File: config.mk
export PLATFORM = ihp-sg13g2
export DESIGN_NAME = seven_segment_mux
export DESIGN_NICKNAME = d
export VERILOG_FILES = /design/src/rtl/seven_seg_pkg.sv /design/src/rtl/seven_seg_decode.sv /design/src/rtl/seven_segment_mux.sv
export SDC_FILE = /design/constraint.sdc
export NUM_CORES = 1
export LEC_CHECK = 0
export ABC_AREA = 1
export BUFFER_PORTS_ARGS = -buffer_cell sg13g2_buf_2
export CAP_MARGIN = 10
export CORE_ASPECT_RATIO = 2
export CORE_MARGIN = 20
export CORE_UTILIZATION = 30
export DETAILED_ROUTE_END_ITERATION = 8
export PLACE_DENSITY_LB_ADDON = 0.08
export SLEW_MARGIN = 30
export SYNTH_ARGS = -nofsm -noshare
export SYNTH_HDL_FRONTEND = slang
export SYNTH_SLANG_ARGS = --single-unit
export TNS_END_PERCENT = 30
File: constraint.sdc
create_clock -name i_Clk -period 1.05 [get_ports i_Clk]
set_input_delay 0.105 -clock i_Clk [delete_from_list [all_inputs] [get_ports i_Clk]]
set_output_delay 0.105 -clock i_Clk [all_outputs]
set_load 0.005 [all_outputs]
File: src/rtl/seven_seg_pkg.sv
// Shared constants for the seven-segment scan driver: segment patterns, blank
// code, slot phase type and the nibble decode function (SEG_HEX_EN selects hex glyphs).
package seven_seg_pkg;

  typedef enum logic {
    PH_DEAD,
    PH_LIT
  } slot_phase_e;

  // Segment order is A (bit 6) through G (bit 0); 1 = lit.
  localparam logic [6:0] SEG_BLANK = 7'b0000000;
  localparam logic [6:0] SEG_ERR   = 7'b1001111;

  localparam logic [15:0][6:0] SEG_PATTERNS = {
    7'b1000111,  // F
    7'b1001111,  // E
    7'b0111101,  // d
    7'b1001110,  // C
    7'b0011111,  // b
    7'b1110111,  // A
    7'b1111011,  // 9
    7'b1111111,  // 8
    7'b1110000,  // 7
    7'b1011111,  // 6
    7'b1011011,  // 5
    7'b0110011,  // 4
    7'b1111001,  // 3
    7'b1101101,  // 2
    7'b0110000,  // 1
    7'b1111110   // 0
  };

  function automatic logic [6:0] seg_decode(input logic [3:0] i_Value);
`ifdef SEG_HEX_EN
    return SEG_PATTERNS[i_Value];
`else
    return (i_Value > 4'd9) ? SEG_ERR : SEG_PATTERNS[i_Value];
`endif
  endfunction

endpackage

File: src/rtl/seven_seg_decode.sv
// Combinational 4-bit value to ABCDEFG segment decoder.
// Values 10..15 show hex glyphs when SEG_HEX_EN is defined, otherwise "E".
module seven_seg_decode
  import seven_seg_pkg::*;
(
  input  logic [3:0] i_Value,
  output logic [6:0] o_Segments
);

  always_comb begin
    o_Segments = seg_decode(i_Value);
  end

endmodule

File: src/rtl/seven_segment_mux.sv
// Time-multiplexed seven-segment driver with double-buffered digits, dead time
// and frame-boundary commit. SEG_HEX_EN enables hex glyphs for values 10..15.
module seven_segment_mux
  import seven_seg_pkg::*;
#(
  parameter int NUM_DIGITS     = 2,
  parameter int CLKS_PER_DIGIT = 25000,
  parameter int DEAD_CLKS      = 250,
  parameter bit SEG_ACTIVE_LOW = 1'b0
) (
  input  logic                    i_Clk,
  input  logic                    i_Rst_L,
  input  logic [4*NUM_DIGITS-1:0] i_Digits,
  input  logic                    i_Load,
  input  logic [NUM_DIGITS-1:0]   i_Blank_Mask,
  output logic [6:0]              o_Segments,
  output logic [NUM_DIGITS-1:0]   o_Digit_En,
  output logic                    o_Frame_Done
);

  localparam int CNT_W = $clog2(CLKS_PER_DIGIT);
  localparam int IDX_W = (NUM_DIGITS > 1) ? $clog2(NUM_DIGITS) : 1;
  localparam int DW    = 4 * NUM_DIGITS;
  localparam logic [6:0] SEG_POL = {7{SEG_ACTIVE_LOW}};

  logic [CNT_W-1:0]      r_Cnt;
  logic [IDX_W-1:0]      r_Idx;
  logic [DW-1:0]         r_Pending;
  logic [DW-1:0]         r_Shadow;
  logic                  r_Pend;
  logic                  r_Frame_Wrap;

  logic                  w_Slot_End;
  logic                  w_Frame_End;
  slot_phase_e           w_Phase;
  logic [3:0]            w_Nibble;
  logic [6:0]            w_Dec_Seg;
  logic                  w_Lit;
  logic [NUM_DIGITS-1:0] w_Onehot;
  logic [NUM_DIGITS-1:0] w_En_Next;
  logic [6:0]            w_Seg_Next;

  always_comb begin
    w_Slot_End  = (r_Cnt == CNT_W'(CLKS_PER_DIGIT - 1));
    w_Frame_End = w_Slot_End && (r_Idx == IDX_W'(NUM_DIGITS - 1));
    w_Phase     = (r_Cnt < CNT_W'(DEAD_CLKS)) ? PH_DEAD : PH_LIT;
    w_Nibble    = r_Shadow[{r_Idx, 2'b00} +: 4];
    w_Onehot    = NUM_DIGITS'(1) << r_Idx;
    w_Lit       = (w_Phase == PH_LIT) && !i_Blank_Mask[r_Idx];
    w_En_Next   = w_Lit ? w_Onehot : '0;
    w_Seg_Next  = w_Lit ? w_Dec_Seg : SEG_BLANK;
  end

  seven_seg_decode u_decode (
    .i_Value    (w_Nibble),
    .o_Segments (w_Dec_Seg)
  );

  always_ff @(posedge i_Clk) begin
    if (!i_Rst_L) begin
      r_Cnt <= '0;
      r_Idx <= '0;
    end else if (w_Slot_End) begin
      r_Cnt <= '0;
      r_Idx <= w_Frame_End ? '0 : r_Idx + IDX_W'(1);
    end else begin
      r_Cnt <= r_Cnt + CNT_W'(1);
    end
  end

  // A load landing on the boundary cycle bypasses pending and wins over it.
  always_ff @(posedge i_Clk) begin
    if (!i_Rst_L) begin
      r_Pending <= '0;
      r_Shadow  <= '0;
      r_Pend    <= 1'b0;
    end else begin
      if (i_Load) r_Pending <= i_Digits;
      if (w_Frame_End) begin
        if (i_Load)      r_Shadow <= i_Digits;
        else if (r_Pend) r_Shadow <= r_Pending;
        r_Pend <= 1'b0;
      end else if (i_Load) begin
        r_Pend <= 1'b1;
      end
    end
  end

  // The frame pulse lines up with the registered view of slot 0, cnt 0.
  always_ff @(posedge i_Clk) begin
    if (!i_Rst_L) begin
      r_Frame_Wrap <= 1'b0;
      o_Frame_Done <= 1'b0;
      o_Digit_En   <= '0;
      o_Segments   <= SEG_BLANK ^ SEG_POL;
    end else begin
      r_Frame_Wrap <= w_Frame_End;
      o_Frame_Done <= r_Frame_Wrap;
      o_Digit_En   <= w_En_Next;
      o_Segments   <= w_Seg_Next ^ SEG_POL;
    end
  end

endmodule

==> metrics.txt, run 1 <==
# TYPE chip_impl_metric gauge
chip_impl_metric{name="synth.cell_area",unit="um^2"} 3908
chip_impl_metric{name="worst-endpoint-required",unit="ns"} 1.10
chip_impl_metric{name="timing.slew.headroom",unit="%"} 93.54
chip_impl_info{name="crit_start",value="r_Cnt[1]"} 1
chip_impl_metric{name="antenna-diode-count",unit=""} 0
chip_impl_metric{name="detail_route.vias_per_cell",unit=""} 4.462
chip_impl_metric{name="critical_path_arrival",unit="ns"} 1.14
chip_impl_metric{name="grt_pass1_vias",unit=""} 1746
chip_impl_metric{name="floorplan.tapcells",unit=""} 0
chip_impl_metric{name="fill_cells",unit=""} 820
chip_impl_info{name="cp-start-kind",value="register"} 1
chip_impl_metric{name="hold_depth",unit=""} 3
chip_impl_metric{name="powerDensity",unit="nW/um^2"} 678.3
chip_impl_metric{name="io-pin-count",unit=""} 23
chip_impl_metric{name="cts_inserted_buffers",unit=""} 9
chip_impl_metric{name="die_x",unit="um"} 120.7
chip_impl_metric{name="worst_r2r_path_depth",unit=""} 13
chip_impl_metric{name="report.final.hold_viol_count",unit=""} 0
chip_impl_metric{name="detailroute.via_count",unit=""} 1767
chip_impl_info{name="failed_checks",value="setup timing"} 1
chip_impl_metric{name="num_rows",unit=""} 41
chip_impl_metric{name="yosys_warnings",unit=""} 1
chip_impl_metric{name="post-route-drc-count",unit=""} 0
chip_impl_metric{name="detail_route.first_pass.iterations",unit=""} 4
chip_impl_metric{name="route.metal4.wl",unit="um"} 78
chip_impl_metric{name="syn-instance-count",unit=""} 256
chip_impl_metric{name="setup_slack",unit="ns"} -0.04298
chip_impl_info{name="commonest_non_fill_non_tap_cell_in_the_layout",value="sg13g2_buf_1"} 1
chip_impl_metric{name="synthesis.area_per_instance",unit="um^2"} 15.27
chip_impl_metric{name="slew_violations",unit=""} 0
chip_impl_metric{name="post-place-ws",unit="ns"} -0.07139
chip_impl_info{name="most-common-layout-cells",value="sg13g2_buf_1, sg13g2_inv_1, sg13g2_nor2_1, sg13g2_tiehi, sg13g2_dfrbpq_1"} 1
chip_impl_metric{name="total_leakage_power",unit="nW"} 468.2
chip_impl_metric{name="report.final.setup_viol",unit=""} 13
chip_impl_metric{name="final_antenna_net_count",unit=""} 0
chip_impl_metric{name="first_pass_grt_wire_length",unit="um"} 11030
chip_impl_metric{name="routed_wirelength",unit="um"} 7131
chip_impl_info{name="run_status",value="finished, violations left"} 1
chip_impl_metric{name="multi_input_area",unit="um^2"} 1424
chip_impl_metric{name="drt-metal2-wl",unit="um"} 4906
chip_impl_metric{name="die_height",unit="um"} 201.4
chip_impl_info{name="grt_setup_unrepaired",value="true"} 1
chip_impl_metric{name="gpl.final_weighted_congestion",unit=""} 0.4799
chip_impl_metric{name="initial_core_util",unit="%"} 31.46
chip_impl_metric{name="drive_above_1_share",unit="%"} 19.95
chip_impl_metric{name="initial_antenna_violation_count",unit=""} 0
chip_impl_info{name="critical_path.endpoint",value="r_Cnt[10]"} 1
chip_impl_metric{name="grt_remaining_overflow",unit=""} 0
chip_impl_info{name="timing.critical_path.to_type",value="register"} 1
chip_impl_metric{name="tightestPinTransition",unit="ns"} 0.1621
chip_impl_info{name="critical_setup_path_class",value="reg2reg"} 1
chip_impl_metric{name="cts-htree-levels",unit=""} 3
chip_impl_metric{name="portBuffers",unit=""} 22
chip_impl_metric{name="grt_start_max_net_pins",unit=""} 9
chip_impl_metric{name="worst_clock_skew",unit="ns"} 0.005136
chip_impl_metric{name="worst_skew_pair.late_latency",unit="ns"} 0.18
chip_impl_metric{name="detailedRoute.firstIterationViolations",unit=""} 73
chip_impl_info{name="ctsRootBufferMaster",value="sg13g2_buf_8"} 1
chip_impl_metric{name="fin_util",unit="%"} 41.71
chip_impl_info{name="worst_r2r_endpoint",value="r_Cnt[10]"} 1
chip_impl_metric{name="cts_buffer_depth",unit=""} 2
chip_impl_metric{name="seq_area",unit="um^2"} 2157
chip_impl_metric{name="nets",unit=""} 407
chip_impl_metric{name="max_fanout_violation_count",unit=""} 0
chip_impl_info{name="holdCritPathClass",value="in2reg"} 1
chip_impl_metric{name="route.detailed.wl_per_inst",unit="um"} 18.01
chip_impl_metric{name="max-cap-violations",unit=""} 0
chip_impl_metric{name="number_of_unique_standard_cell_types_used_by_synthesis",unit=""} 27
chip_impl_metric{name="place.detailed.hpwl",unit="um"} 5764
chip_impl_metric{name="area_growth_syn_to_layout",unit="%"} 32.59
chip_impl_metric{name="clock.fmax",unit="MHz"} 914.9
chip_impl_metric{name="fin_crit_sh",unit="%"} 104.1
chip_impl_metric{name="count_of_clock_tree_sinks",unit=""} 44
chip_impl_metric{name="total_power",unit="W"} 0.003515
chip_impl_metric{name="core_area",unit="um^2"} 12420
chip_impl_metric{name="gr-usage-all-layers",unit="%"} 4.367
chip_impl_metric{name="ys_seq_area_share",unit="%"} 55.15
chip_impl_info{name="critical_path.reg2reg.startpoint",value="r_Cnt[1]"} 1
chip_impl_metric{name="dr_wl_metal3",unit="um"} 2146
chip_impl_metric{name="finalWorstPathRequiredPeriod",unit="ns"} 1.093
chip_impl_metric{name="clkSlewWorstSetupHoldPaths",unit="ns"} 0.03
chip_impl_metric{name="setup_total_negative_slack",unit="ns"} -0.3864
chip_impl_metric{name="worst-path-max-fanout",unit=""} 4
chip_impl_info{name="tritoncts",value="done"} 1
chip_impl_metric{name="rrSetupSlack",unit="ns"} -0.04
chip_impl_metric{name="vdd_drop_max",unit="mV"} 3.945
chip_impl_metric{name="synth.ff_latch_count",unit=""} 44
chip_impl_metric{name="die-area",unit="um^2"} 24310
[critical path: stages, from the launching register on]
cell and delay (ns):
sg13g2_dfrbpq_1 0.19, sg13g2_nand2_2 0.06, sg13g2_nor2b_2 0.09, sg13g2_buf_2 0.10
sg13g2_inv_2 0.03, sg13g2_nor2_2 0.07, sg13g2_inv_2 0.04, sg13g2_nor2_2 0.07
sg13g2_nand2_2 0.06, sg13g2_nor2_2 0.07, sg13g2_nand2_2 0.05, sg13g2_inv_2 0.03
sg13g2_nor2_1 0.04, sg13g2_nor3_2 0.06
[layout make-up]
cell class                 instances  share of cell area (%)
sequential                        44                   41.63
multi-input combinational        155                   27.49
timing repair buffer              91                   14.81
tie                               44                   6.162
inverter                          49                   5.392
clock buffer                       9                   4.097
clock inverter                     4                  0.4202
[cells in the mapped netlist]
library cell / n / area [um^2]
sg13g2_buf_4: 1 / 14.52
sg13g2_nor3_1: 10 / 90.72
sg13g2_buf_2: 1 / 9.072
sg13g2_buf_1: 3 / 21.77
sg13g2_tiehi: 1 / 7.258
sg13g2_nand2_2: 2 / 21.77
sg13g2_a22oi_1: 1 / 10.85
sg13g2_inv_1: 47 / 255.8
sg13g2_nand4_1: 7 / 76.20
sg13g2_a21o_1: 8 / 101.6
sg13g2_nor4_1: 1 / 10.89
sg13g2_buf_16: 1 / 45.36
sg13g2_nor3_2: 2 / 32.66
sg13g2_nor2_1: 49 / 355.6
sg13g2_xnor2_1: 1 / 14.52
sg13g2_o21ai_1: 10 / 90.72
sg13g2_nand2_1: 24 / 174.2
sg13g2_buf_8: 1 / 23.59
sg13g2_and3_1: 1 / 12.70
sg13g2_dfrbpq_1: 44 / 2156
sg13g2_or2_2: 2 / 21.77
sg13g2_nor2_2: 4 / 43.55
sg13g2_nor2b_1: 12 / 108.9
sg13g2_inv_2: 2 / 14.52
sg13g2_nand3_1: 4 / 36.29
sg13g2_a21oi_1: 16 / 145.2
sg13g2_nor2b_2: 1 / 12.70
[through the flow]
step                instance area (um^2)  cells  hold WS (ns)
floorplan                           4220    299        0.2412
global placement                    4808    375        0.2664
detailed placement                  4808    375        0.2672
CTS                                 5084    392        0.1330
global route                        5182    396        0.1405
finish                              5182    396        0.1461
[what timing repair did]
item | 4_1_cts | 5_1_grt
endpoints found under the setup margin | 16 | 35
cloned | 0 | 0
hold buffers | 0 | 0
pin swaps | 7 | 12
gates resized for setup | 4 | 20
setup buffers | 4 | 4
endpoints found under the hold margin | 0 | 0
[kinds of logic (layout without fill, tap and decap cells)]
group | Yosys count | in the layout | synth area share [%]
buffers and inverters | 56 | 153 | 9.842
and+or+nand+nor | 119 | 119 | 25.53
DFF | 44 | 44 | 55.15
AOI/OAI and AO/OA | 35 | 35 | 8.913
other | 1 | 44 | 0.1857
xor gates and xnor gates | 1 | 1 | 0.3714
[sequential cells by signal, summed over array words and instances, names as in the netlist]
signal        cells
r_Pend            1
r_Shadow          8
r_Cnt            15
o_Digit_En        2
r_Frame_Wrap      1
o_Frame_Done      1
r_Pending         8
r_Idx             1
o_Segments        7
[how the worst min path moves through the flow]
stage | from | end | slack (ns)
2_1_floorplan | r_Frame_Wrap | o_Frame_Done | 0.24
3_3_place_gp | r_Frame_Wrap | o_Frame_Done | 0.27
3_5_place_dp | r_Frame_Wrap | o_Frame_Done | 0.27
4_1_cts | i_Rst_L | r_Shadow[4] | 0.13
5_1_grt | i_Rst_L | r_Shadow[4] | 0.14
6_report | i_Rst_L | o_Frame_Done | 0.15
[metal layers]
layer	part of all wire, %	track usage (%)	vias up
Metal3	30	5.047	16
Metal2	69	13.46	678
Metal4	1.1	0	0
Metal5	0	0	-
Metal1	-	-	1073
[power breakdown]
part	switching (W)	internal, W	total, W
clock network	0.000435	0.000641	0.00108
registers	0.00000564	0.00230	0.00231
logic	0.0000776	0.0000536	0.000131
total	0.000518	0.00300	0.00351
Power figures use the tool's default switching activity.
==> run 2: changes to the inputs <==
--- a/config.mk
+++ b/config.mk
@@ -5,7 +5,7 @@
 export SDC_FILE = /design/constraint.sdc
 export NUM_CORES = 1
 export LEC_CHECK = 0
-export ABC_AREA = 1
+export ABC_AREA = 0
 export BUFFER_PORTS_ARGS = -buffer_cell sg13g2_buf_2
 export CAP_MARGIN = 10
 export CORE_ASPECT_RATIO = 2
==> metrics.txt, run 2 <==
# TYPE chip_impl_metric gauge
chip_impl_metric{name="cts_buffer_depth",unit=""} 2
chip_impl_metric{name="final.hold.worst_slack",unit="ns"} 0.2062
chip_impl_metric{name="route.detailed.wl_per_inst",unit="um"} 22.65
chip_impl_metric{name="grt_pass1_vias",unit=""} 1544
chip_impl_metric{name="worst-endpoint-required",unit="ns"} 1.10
chip_impl_metric{name="drive_above_1_share",unit="%"} 19.47
chip_impl_metric{name="first_pass_grt_wire_length",unit="um"} 10730
chip_impl_metric{name="portBuffers",unit=""} 22
chip_impl_info{name="most-common-layout-cells",value="sg13g2_tiehi, sg13g2_dfrbpq_1, sg13g2_buf_1, sg13g2_buf_2"} 1
chip_impl_metric{name="clock.fmax",unit="MHz"} 894.3
chip_impl_metric{name="synth_xor_area_share",unit="%"} 6.542
chip_impl_metric{name="max-cap-violations",unit=""} 0
chip_impl_info{name="cp-start-kind",value="register"} 1
chip_impl_info{name="timing.critical_path.slowest_stage_cell",value="sg13g2_or4_1"} 1
chip_impl_metric{name="yosys_warnings",unit=""} 1
chip_impl_metric{name="post-place-ws",unit="ns"} -0.07725
chip_impl_metric{name="synth_compound_gate_area_share",unit="%"} 3.608
chip_impl_info{name="synth_comb_area_leader",value="simple AND/OR/NAND/NOR gates"} 1
chip_impl_metric{name="tightestPinTransition",unit="ns"} 0.1992
chip_impl_metric{name="placed_cell_count",unit=""} 283
chip_impl_metric{name="detailroute.via_count",unit=""} 1489
chip_impl_metric{name="grt_start_max_net_pins",unit=""} 9
chip_impl_metric{name="num_rows",unit=""} 41
chip_impl_metric{name="initial_core_util",unit="%"} 30.92
chip_impl_metric{name="worst_skew_pair.late_latency",unit="ns"} 0.18
chip_impl_metric{name="yosys.area.top_type_share",unit="%"} 57.14
chip_impl_metric{name="multi_input_area",unit="um^2"} 1549
chip_impl_metric{name="routed_wirelength",unit="um"} 6862
chip_impl_info{name="worst_r2r_endpoint",value="o_Segments[3]"} 1
chip_impl_metric{name="antenna-diode-count",unit=""} 0
chip_impl_metric{name="final_antenna_net_count",unit=""} 0
chip_impl_metric{name="area_growth_syn_to_layout",unit="%"} 29.73
chip_impl_metric{name="die_x",unit="um"} 119.3
chip_impl_metric{name="place.detailed.hpwl",unit="um"} 5422
chip_impl_metric{name="rrSetupSlack",unit="ns"} -0.07
chip_impl_metric{name="post_synth_and_or_nand_nor_area_fraction",unit="%"} 19.43
chip_impl_metric{name="critical-path-max-stage-delay",unit="ns"} 0.24
chip_impl_metric{name="worst-path-max-fanout",unit=""} 8
chip_impl_metric{name="synth.cell_area",unit="um^2"} 3772
chip_impl_info{name="critical_setup_path_class",value="reg2reg"} 1
chip_impl_info{name="synth_most_common_cell",value="sg13g2_dfrbpq_1"} 1
chip_impl_metric{name="max_fanout_violation_count",unit=""} 0
chip_impl_metric{name="cts-htree-levels",unit=""} 3
chip_impl_info{name="synth_area_leader_cell",value="sg13g2_dfrbpq_1"} 1
chip_impl_info{name="run_status",value="finished, violations left"} 1
chip_impl_metric{name="total_leakage_power",unit="nW"} 477.5
chip_impl_metric{name="core_area",unit="um^2"} 12200
chip_impl_metric{name="nets",unit=""} 311
chip_impl_info{name="worstPathCellList",value="or4_1, or4_2, o21ai_1, buf_4, a21oi_1"} 1
chip_impl_metric{name="finalWorstPathRequiredPeriod",unit="ns"} 1.118
chip_impl_metric{name="fill_cells",unit=""} 782
chip_impl_info{name="crit_start",value="r_Cnt[9]"} 1
chip_impl_info{name="registers.top_by_ff_count",value="r_Cnt"} 1
chip_impl_metric{name="ys_seq_area_share",unit="%"} 57.14
chip_impl_metric{name="count_of_clock_tree_sinks",unit=""} 44
chip_impl_metric{name="die-area",unit="um^2"} 23690
chip_impl_info{name="commonest_non_fill_non_tap_cell_in_the_layout",value="sg13g2_tiehi"} 1
chip_impl_metric{name="post_synth_mux_area_share",unit="%"} 10.10
chip_impl_info{name="timing.hold.worst.start",value="i_Digits[1]"} 1
chip_impl_metric{name="synthesis.area_per_instance",unit="um^2"} 19.75
chip_impl_metric{name="critical_path_arrival",unit="ns"} 1.17
chip_impl_info{name="critical_path.reg2reg.startpoint",value="r_Cnt[9]"} 1
chip_impl_metric{name="floorplan.tapcells",unit=""} 0
chip_impl_metric{name="grt_remaining_overflow",unit=""} 0
chip_impl_info{name="netlist_top_cells_count",value="sg13g2_dfrbpq_1, sg13g2_and2_1, sg13g2_mux2_1"} 1
chip_impl_info{name="post_synth_main_area_contributors",value="sg13g2_dfrbpq_1, sg13g2_mux2_1, sg13g2_xnor2_1"} 1
chip_impl_metric{name="critical_path_buf_inv_count",unit=""} 1
chip_impl_metric{name="syn-instance-count",unit=""} 191
chip_impl_metric{name="io-pin-count",unit=""} 23
chip_impl_metric{name="number_of_unique_standard_cell_types_used_by_synthesis",unit=""} 29
chip_impl_metric{name="gr-usage-all-layers",unit="%"} 4.495
chip_impl_metric{name="total_power",unit="W"} 0.003555
chip_impl_metric{name="hold_depth",unit=""} 3
chip_impl_info{name="timing.critical_path.to_type",value="register"} 1
chip_impl_info{name="ctsRootBufferMaster",value="sg13g2_buf_8"} 1
chip_impl_metric{name="setup_slack",unit="ns"} -0.06824
chip_impl_metric{name="initial_antenna_violation_count",unit=""} 0
chip_impl_metric{name="post_route_non_filler_standard_cell_count",unit=""} 303
chip_impl_metric{name="synth.ff_latch_count",unit=""} 44
chip_impl_metric{name="report.final.hold_viol_count",unit=""} 0
chip_impl_metric{name="detail_route.vias_per_cell",unit=""} 4.914
chip_impl_info{name="reg_top3",value="r_Cnt x15, r_Pending x8, r_Shadow x8"} 1
chip_impl_metric{name="detailedRoute.firstIterationViolations",unit=""} 55
chip_impl_info{name="failed_checks",value="setup timing"} 1
chip_impl_info{name="grt_setup_unrepaired",value="true"} 1
chip_impl_metric{name="worst_r2r_path_depth",unit=""} 5
chip_impl_metric{name="die_height",unit="um"} 198.6
chip_impl_info{name="postSynth.topFlopCell",value="sg13g2_dfrbpq_1"} 1
chip_impl_metric{name="setup_total_negative_slack",unit="ns"} -0.7424
chip_impl_metric{name="fin_crit_sh",unit="%"} 106.5
chip_impl_info{name="tritoncts",value="done"} 1
chip_impl_metric{name="worst_clock_skew",unit="ns"} 0.004577
chip_impl_metric{name="report.final.setup_viol",unit=""} 18
chip_impl_metric{name="clkSlewWorstSetupHoldPaths",unit="ns"} 0.03
chip_impl_metric{name="cts_inserted_buffers",unit=""} 9
chip_impl_metric{name="powerDensity",unit="nW/um^2"} 726.6
chip_impl_info{name="critical-path-top-delay-family",value="simple AND/OR/NAND/NOR gates"} 1
chip_impl_metric{name="slew_violations",unit=""} 0
chip_impl_metric{name="gpl.final_weighted_congestion",unit=""} 0.4830
chip_impl_metric{name="seq_area",unit="um^2"} 2159
chip_impl_metric{name="timing.slew.headroom",unit="%"} 92.05
chip_impl_metric{name="detail_route.first_pass.iterations",unit=""} 4
chip_impl_info{name="hold_path_end",value="r_Pending[1]"} 1
chip_impl_metric{name="vdd_drop_max",unit="mV"} 6.126
chip_impl_info{name="holdCritPathClass",value="in2reg"} 1
chip_impl_metric{name="largest_register_ff_count",unit=""} 15
chip_impl_metric{name="post-route-drc-count",unit=""} 0
chip_impl_metric{name="post_cts_hold_fix_bufs",unit=""} 0
==> run 2: worst max-delay path by stage <==
stage,cells past startpoint,to,slack [ns]
after floorplan,5,r_Shadow[5],-0.02
after global placement,5,o_Segments[1],-0.07
after detailed placement,5,o_Segments[3],-0.08
after CTS,5,o_Segments[3],-0.06
after global routing,5,o_Segments[3],-0.15
final,5,o_Segments[3],-0.07
==> run 2: tightest hold or removal path, cell delays in order <==
cell and delay [ns]:
sg13g2_buf_2 0.06, sg13g2_mux2_1 0.11, sg13g2_and2_1 0.08
==> run 2: final cells by class <==
cell class,instances,area share (%)
sequential,44,44.12
multi-input combinational,131,31.66
timing repair buffer,64,12.01
tie,44,6.526
clock buffer,12,4.783
clock inverter,4,0.4449
inverter,4,0.4449
==> run 2: kinds of logic after synthesis <==
group                  Yosys count
AND/OR/NAND/NOR                 79
XOR/XNOR                        17
buffers and inverters           15
AO/OA/AOI/OAI                   14
flip-flops                      44
other                            1
multiplexers                    21
==> run 2: metrics by stage <==
step	cell area, um^2	util [%]
after floorplan	4086	-
after global placement	4540	37.21
after detailed placement	4540	37.21
after CTS	4826	39.56
after global routing	4893	40.11
final	4893	40.11
==> run 2: what timing repair did <==
item / CTS / global route
resized for setup: 4 / 11
setup buffers: 2 / 2
pin swaps: 2 / 5
hold endpoints to repair: 0 / 0
endpoints found under the setup margin: 28 / 30
==> run 2: where the power goes <==
part	internal, W	switching [W]	total [W]
combinational	0.0000579	0.0000617	0.000120
clock	0.000673	0.000454	0.00113
sequential	0.00230	0.00000663	0.00231
==> run 2: per-layer routing <==
layer	wire length (um)	GRT usage, %	vias to the layer above	share of wire (%)
Metal1	-	-	861	-
Metal3	2204	5.098	20	32
Metal2	4529	14.04	608	66
Metal5	0	0	-	0
Metal4	129	0	0	1.9
==> run 3: changes to the inputs <==
--- a/config.mk
+++ b/config.mk
@@ -8,7 +8,6 @@
 export ABC_AREA = 0
 export BUFFER_PORTS_ARGS = -buffer_cell sg13g2_buf_2
 export CAP_MARGIN = 10
-export CORE_ASPECT_RATIO = 2
 export CORE_MARGIN = 20
 export CORE_UTILIZATION = 30
 export DETAILED_ROUTE_END_ITERATION = 8
==> metrics.txt, run 3 (same netlist as run 2, synthesis figures left out) <==
# TYPE chip_impl_metric gauge
chip_impl_metric{name="setup_total_negative_slack",unit="ns"} -0.1338
chip_impl_metric{name="total_leakage_power",unit="nW"} 455.0
chip_impl_metric{name="max-cap-violations",unit=""} 0
chip_impl_metric{name="die_x",unit="um"} 152.1
chip_impl_info{name="hold_path_end",value="r_Pending[7]"} 1
chip_impl_metric{name="post_cts_hold_fix_bufs",unit=""} 0
chip_impl_metric{name="die-area",unit="um^2"} 23140
chip_impl_info{name="worst_r2r_endpoint",value="o_Segments[2]"} 1
chip_impl_metric{name="grt_remaining_overflow",unit=""} 0
chip_impl_info{name="critical_path.reg2reg.startpoint",value="r_Cnt[12]"} 1
chip_impl_metric{name="first_pass_grt_wire_length",unit="um"} 9273
chip_impl_info{name="most-common-layout-cells",value="sg13g2_tiehi, sg13g2_dfrbpq_1, sg13g2_buf_1"} 1
chip_impl_metric{name="grt_start_max_net_pins",unit=""} 9
chip_impl_metric{name="initial_antenna_violation_count",unit=""} 0
chip_impl_metric{name="cts-htree-levels",unit=""} 3
chip_impl_metric{name="max_fanout_violation_count",unit=""} 0
chip_impl_metric{name="detail_route.first_pass.iterations",unit=""} 4
chip_impl_metric{name="drive_above_1_share",unit="%"} 16.39
chip_impl_metric{name="clock.fmax",unit="MHz"} 928.7
chip_impl_metric{name="slew_violations",unit=""} 0
chip_impl_metric{name="place.detailed.hpwl",unit="um"} 4379
chip_impl_info{name="timing.hold.worst.start",value="i_Digits[7]"} 1
chip_impl_metric{name="post-route-drc-count",unit=""} 0
chip_impl_metric{name="finalWorstPathRequiredPeriod",unit="ns"} 1.077
chip_impl_metric{name="detailedRoute.firstIterationViolations",unit=""} 45
chip_impl_metric{name="floorplan.tapcells",unit=""} 0
chip_impl_metric{name="gpl.final_weighted_congestion",unit=""} 0.5101
chip_impl_metric{name="report.final.hold_viol_count",unit=""} 0
chip_impl_metric{name="powerDensity",unit="nW/um^2"} 654.2
chip_impl_metric{name="placement.cell_area",unit="um^2"} 4541
chip_impl_info{name="ctsRootBufferMaster",value="sg13g2_buf_4"} 1
chip_impl_metric{name="routed_wirelength",unit="um"} 5775
chip_impl_metric{name="largest_register_ff_count",unit=""} 15
chip_impl_metric{name="tightestPinTransition",unit="ns"} 0.1827
chip_impl_info{name="timing.critical_path.slowest_stage_cell",value="sg13g2_or4_1"} 1
chip_impl_metric{name="timing.slew.headroom",unit="%"} 92.72
chip_impl_metric{name="clkSlewWorstSetupHoldPaths",unit="ns"} 0.05
chip_impl_metric{name="cts_buffer_depth",unit=""} 2
chip_impl_metric{name="die_height",unit="um"} 152.1
chip_impl_info{name="timing.critical_path.to_type",value="register"} 1
chip_impl_metric{name="antenna-diode-count",unit=""} 0
chip_impl_metric{name="vdd_drop_max",unit="mV"} 6.159
chip_impl_metric{name="detail_route.vias_per_cell",unit=""} 4.796
chip_impl_metric{name="gr-usage-all-layers",unit="%"} 3.629
chip_impl_info{name="critical_setup_path_class",value="reg2reg"} 1
chip_impl_metric{name="placed_cell_count",unit=""} 285
chip_impl_metric{name="rrSetupSlack",unit="ns"} -0.03
chip_impl_metric{name="worst-path-max-fanout",unit=""} 8
chip_impl_metric{name="hold_depth",unit=""} 3
chip_impl_metric{name="detailroute.via_count",unit=""} 1434
chip_impl_metric{name="final.hold.worst_slack",unit="ns"} 0.1469
chip_impl_metric{name="critical_path_arrival",unit="ns"} 1.18
chip_impl_info{name="worstPathCellList",value="or4_1, or4_2, o21ai_1, buf_4, a221oi_1"} 1
chip_impl_info{name="reg_top3",value="r_Cnt x15, r_Pending x8, r_Shadow x8"} 1
chip_impl_metric{name="worst_r2r_path_depth",unit=""} 5
chip_impl_info{name="holdCritPathClass",value="in2reg"} 1
chip_impl_metric{name="cts_inserted_buffers",unit=""} 9
chip_impl_metric{name="nets",unit=""} 310
chip_impl_info{name="tritoncts",value="done"} 1
chip_impl_info{name="run_status",value="finished, violations left"} 1
chip_impl_metric{name="final_area",unit="um^2"} 4765
chip_impl_metric{name="setup_slack",unit="ns"} -0.02676
chip_impl_metric{name="post_route_non_filler_standard_cell_count",unit=""} 299
chip_impl_metric{name="worst-endpoint-required",unit="ns"} 1.15
chip_impl_metric{name="worst_clock_skew",unit="ns"} 0.005670
chip_impl_metric{name="final_antenna_net_count",unit=""} 0
chip_impl_metric{name="initial_core_util",unit="%"} 31.87
chip_impl_metric{name="io-pin-count",unit=""} 23
chip_impl_metric{name="report.final.setup_viol",unit=""} 8
chip_impl_info{name="grt_setup_unrepaired",value="true"} 1
chip_impl_info{name="cp-start-kind",value="register"} 1
chip_impl_info{name="registers.top_by_ff_count",value="r_Cnt"} 1
chip_impl_metric{name="area_growth_syn_to_layout",unit="%"} 26.31
chip_impl_metric{name="critical-path-max-stage-delay",unit="ns"} 0.23
chip_impl_info{name="critical-path-top-delay-family",value="simple AND/OR/NAND/NOR gates"} 1
chip_impl_metric{name="critical_path_buf_inv_count",unit=""} 1
chip_impl_metric{name="worst_skew_pair.late_latency",unit="ns"} 0.23
chip_impl_info{name="failed_checks",value="setup timing"} 1
chip_impl_metric{name="core_area",unit="um^2"} 11840
chip_impl_metric{name="portBuffers",unit=""} 22
chip_impl_info{name="commonest_non_fill_non_tap_cell_in_the_layout",value="sg13g2_tiehi"} 1
chip_impl_metric{name="count_of_clock_tree_sinks",unit=""} 44
chip_impl_metric{name="grt_pass1_vias",unit=""} 1575
chip_impl_metric{name="route.detailed.wl_per_inst",unit="um"} 19.31
chip_impl_metric{name="fin_crit_sh",unit="%"} 102.5
chip_impl_metric{name="num_rows",unit=""} 28
[run 3: changes by cell type in the layout (fill, tap and decap cells not counted), moves of 3 or more]
cell           delta
sg13g2_buf_8      -9
sg13g2_nor2_1     +3
sg13g2_buf_1      +4
sg13g2_buf_2      -7
sg13g2_buf_4      +8
sg13g2_nor2_2     -3
[run 3: timing repair]
action	CTS	global route
resized for setup	1	8
pin swaps	1	3
gates cloned	0	0
endpoints found under the setup margin	24	28
setup buffers	0	1
[run 3: worst max-delay path by stage]
stage | start | end | cells after the start
after floorplan | r_Cnt[10] | r_Shadow[5] | 5
after global routing | r_Cnt[10] | o_Segments[2] | 5
after CTS | r_Cnt[12] | o_Segments[2] | 5
after global placement | r_Cnt[10] | o_Segments[2] | 5
final | r_Cnt[12] | o_Segments[2] | 5
after detailed placement | r_Cnt[12] | o_Segments[2] | 5
[run 3: final cells by class]
class / count / area, um^2
Timing Repair Buffer: 63 / 560.7
Inverter: 4 / 21.77
Clock inverter: 4 / 21.77
Sequential cell: 44 / 2159
Multi-Input combinational cell: 131 / 1551
Tie cell: 44 / 319.3
Clock buffer: 9 / 130.6
Fill cell: 768 / 7073
[run 3: tightest hold or removal path: cells and delay by family]
family	cells	cell delay, ns
simple gates	1	0.08
mux	1	0.10
buf+inv	1	0.06
[run 3: metrics by stage]
| step | worst slack [ns] | total power, W | util, % |
|---|---|---|---|
| 3_5_place_dp | -0.04212 | 0.002441 | 38.37 |
| 3_3_place_gp | -0.03781 | 0.002441 | 38.37 |
| 2_1_floorplan | -0.02069 | 0.002399 | - |
| 6_report | -0.02676 | 0.003117 | 40.25 |
| 5_1_grt | -0.09700 | 0.003240 | 40.25 |
| 4_1_cts | -0.04669 | 0.003158 | 39.67 |
[run 3: power breakdown]
group	internal (W)	total (W)	switching [W]
Combinational	0.0000548	0.000114	0.0000587
Sequential	0.00229	0.00230	0.00000468
Clock	0.000326	0.000706	0.000380
[run 3: per-layer routing]
| metal | GRT usage, % | up-vias | wire (um) |
|---|---|---|---|
| Metal1 | - | 851 | - |
| Metal2 | 8.474 | 579 | 2992 |
| Metal4 | 0 | 0 | 12 |
| Metal5 | 0 | - | 0 |
| Metal3 | 6.271 | 4 | 2771 |
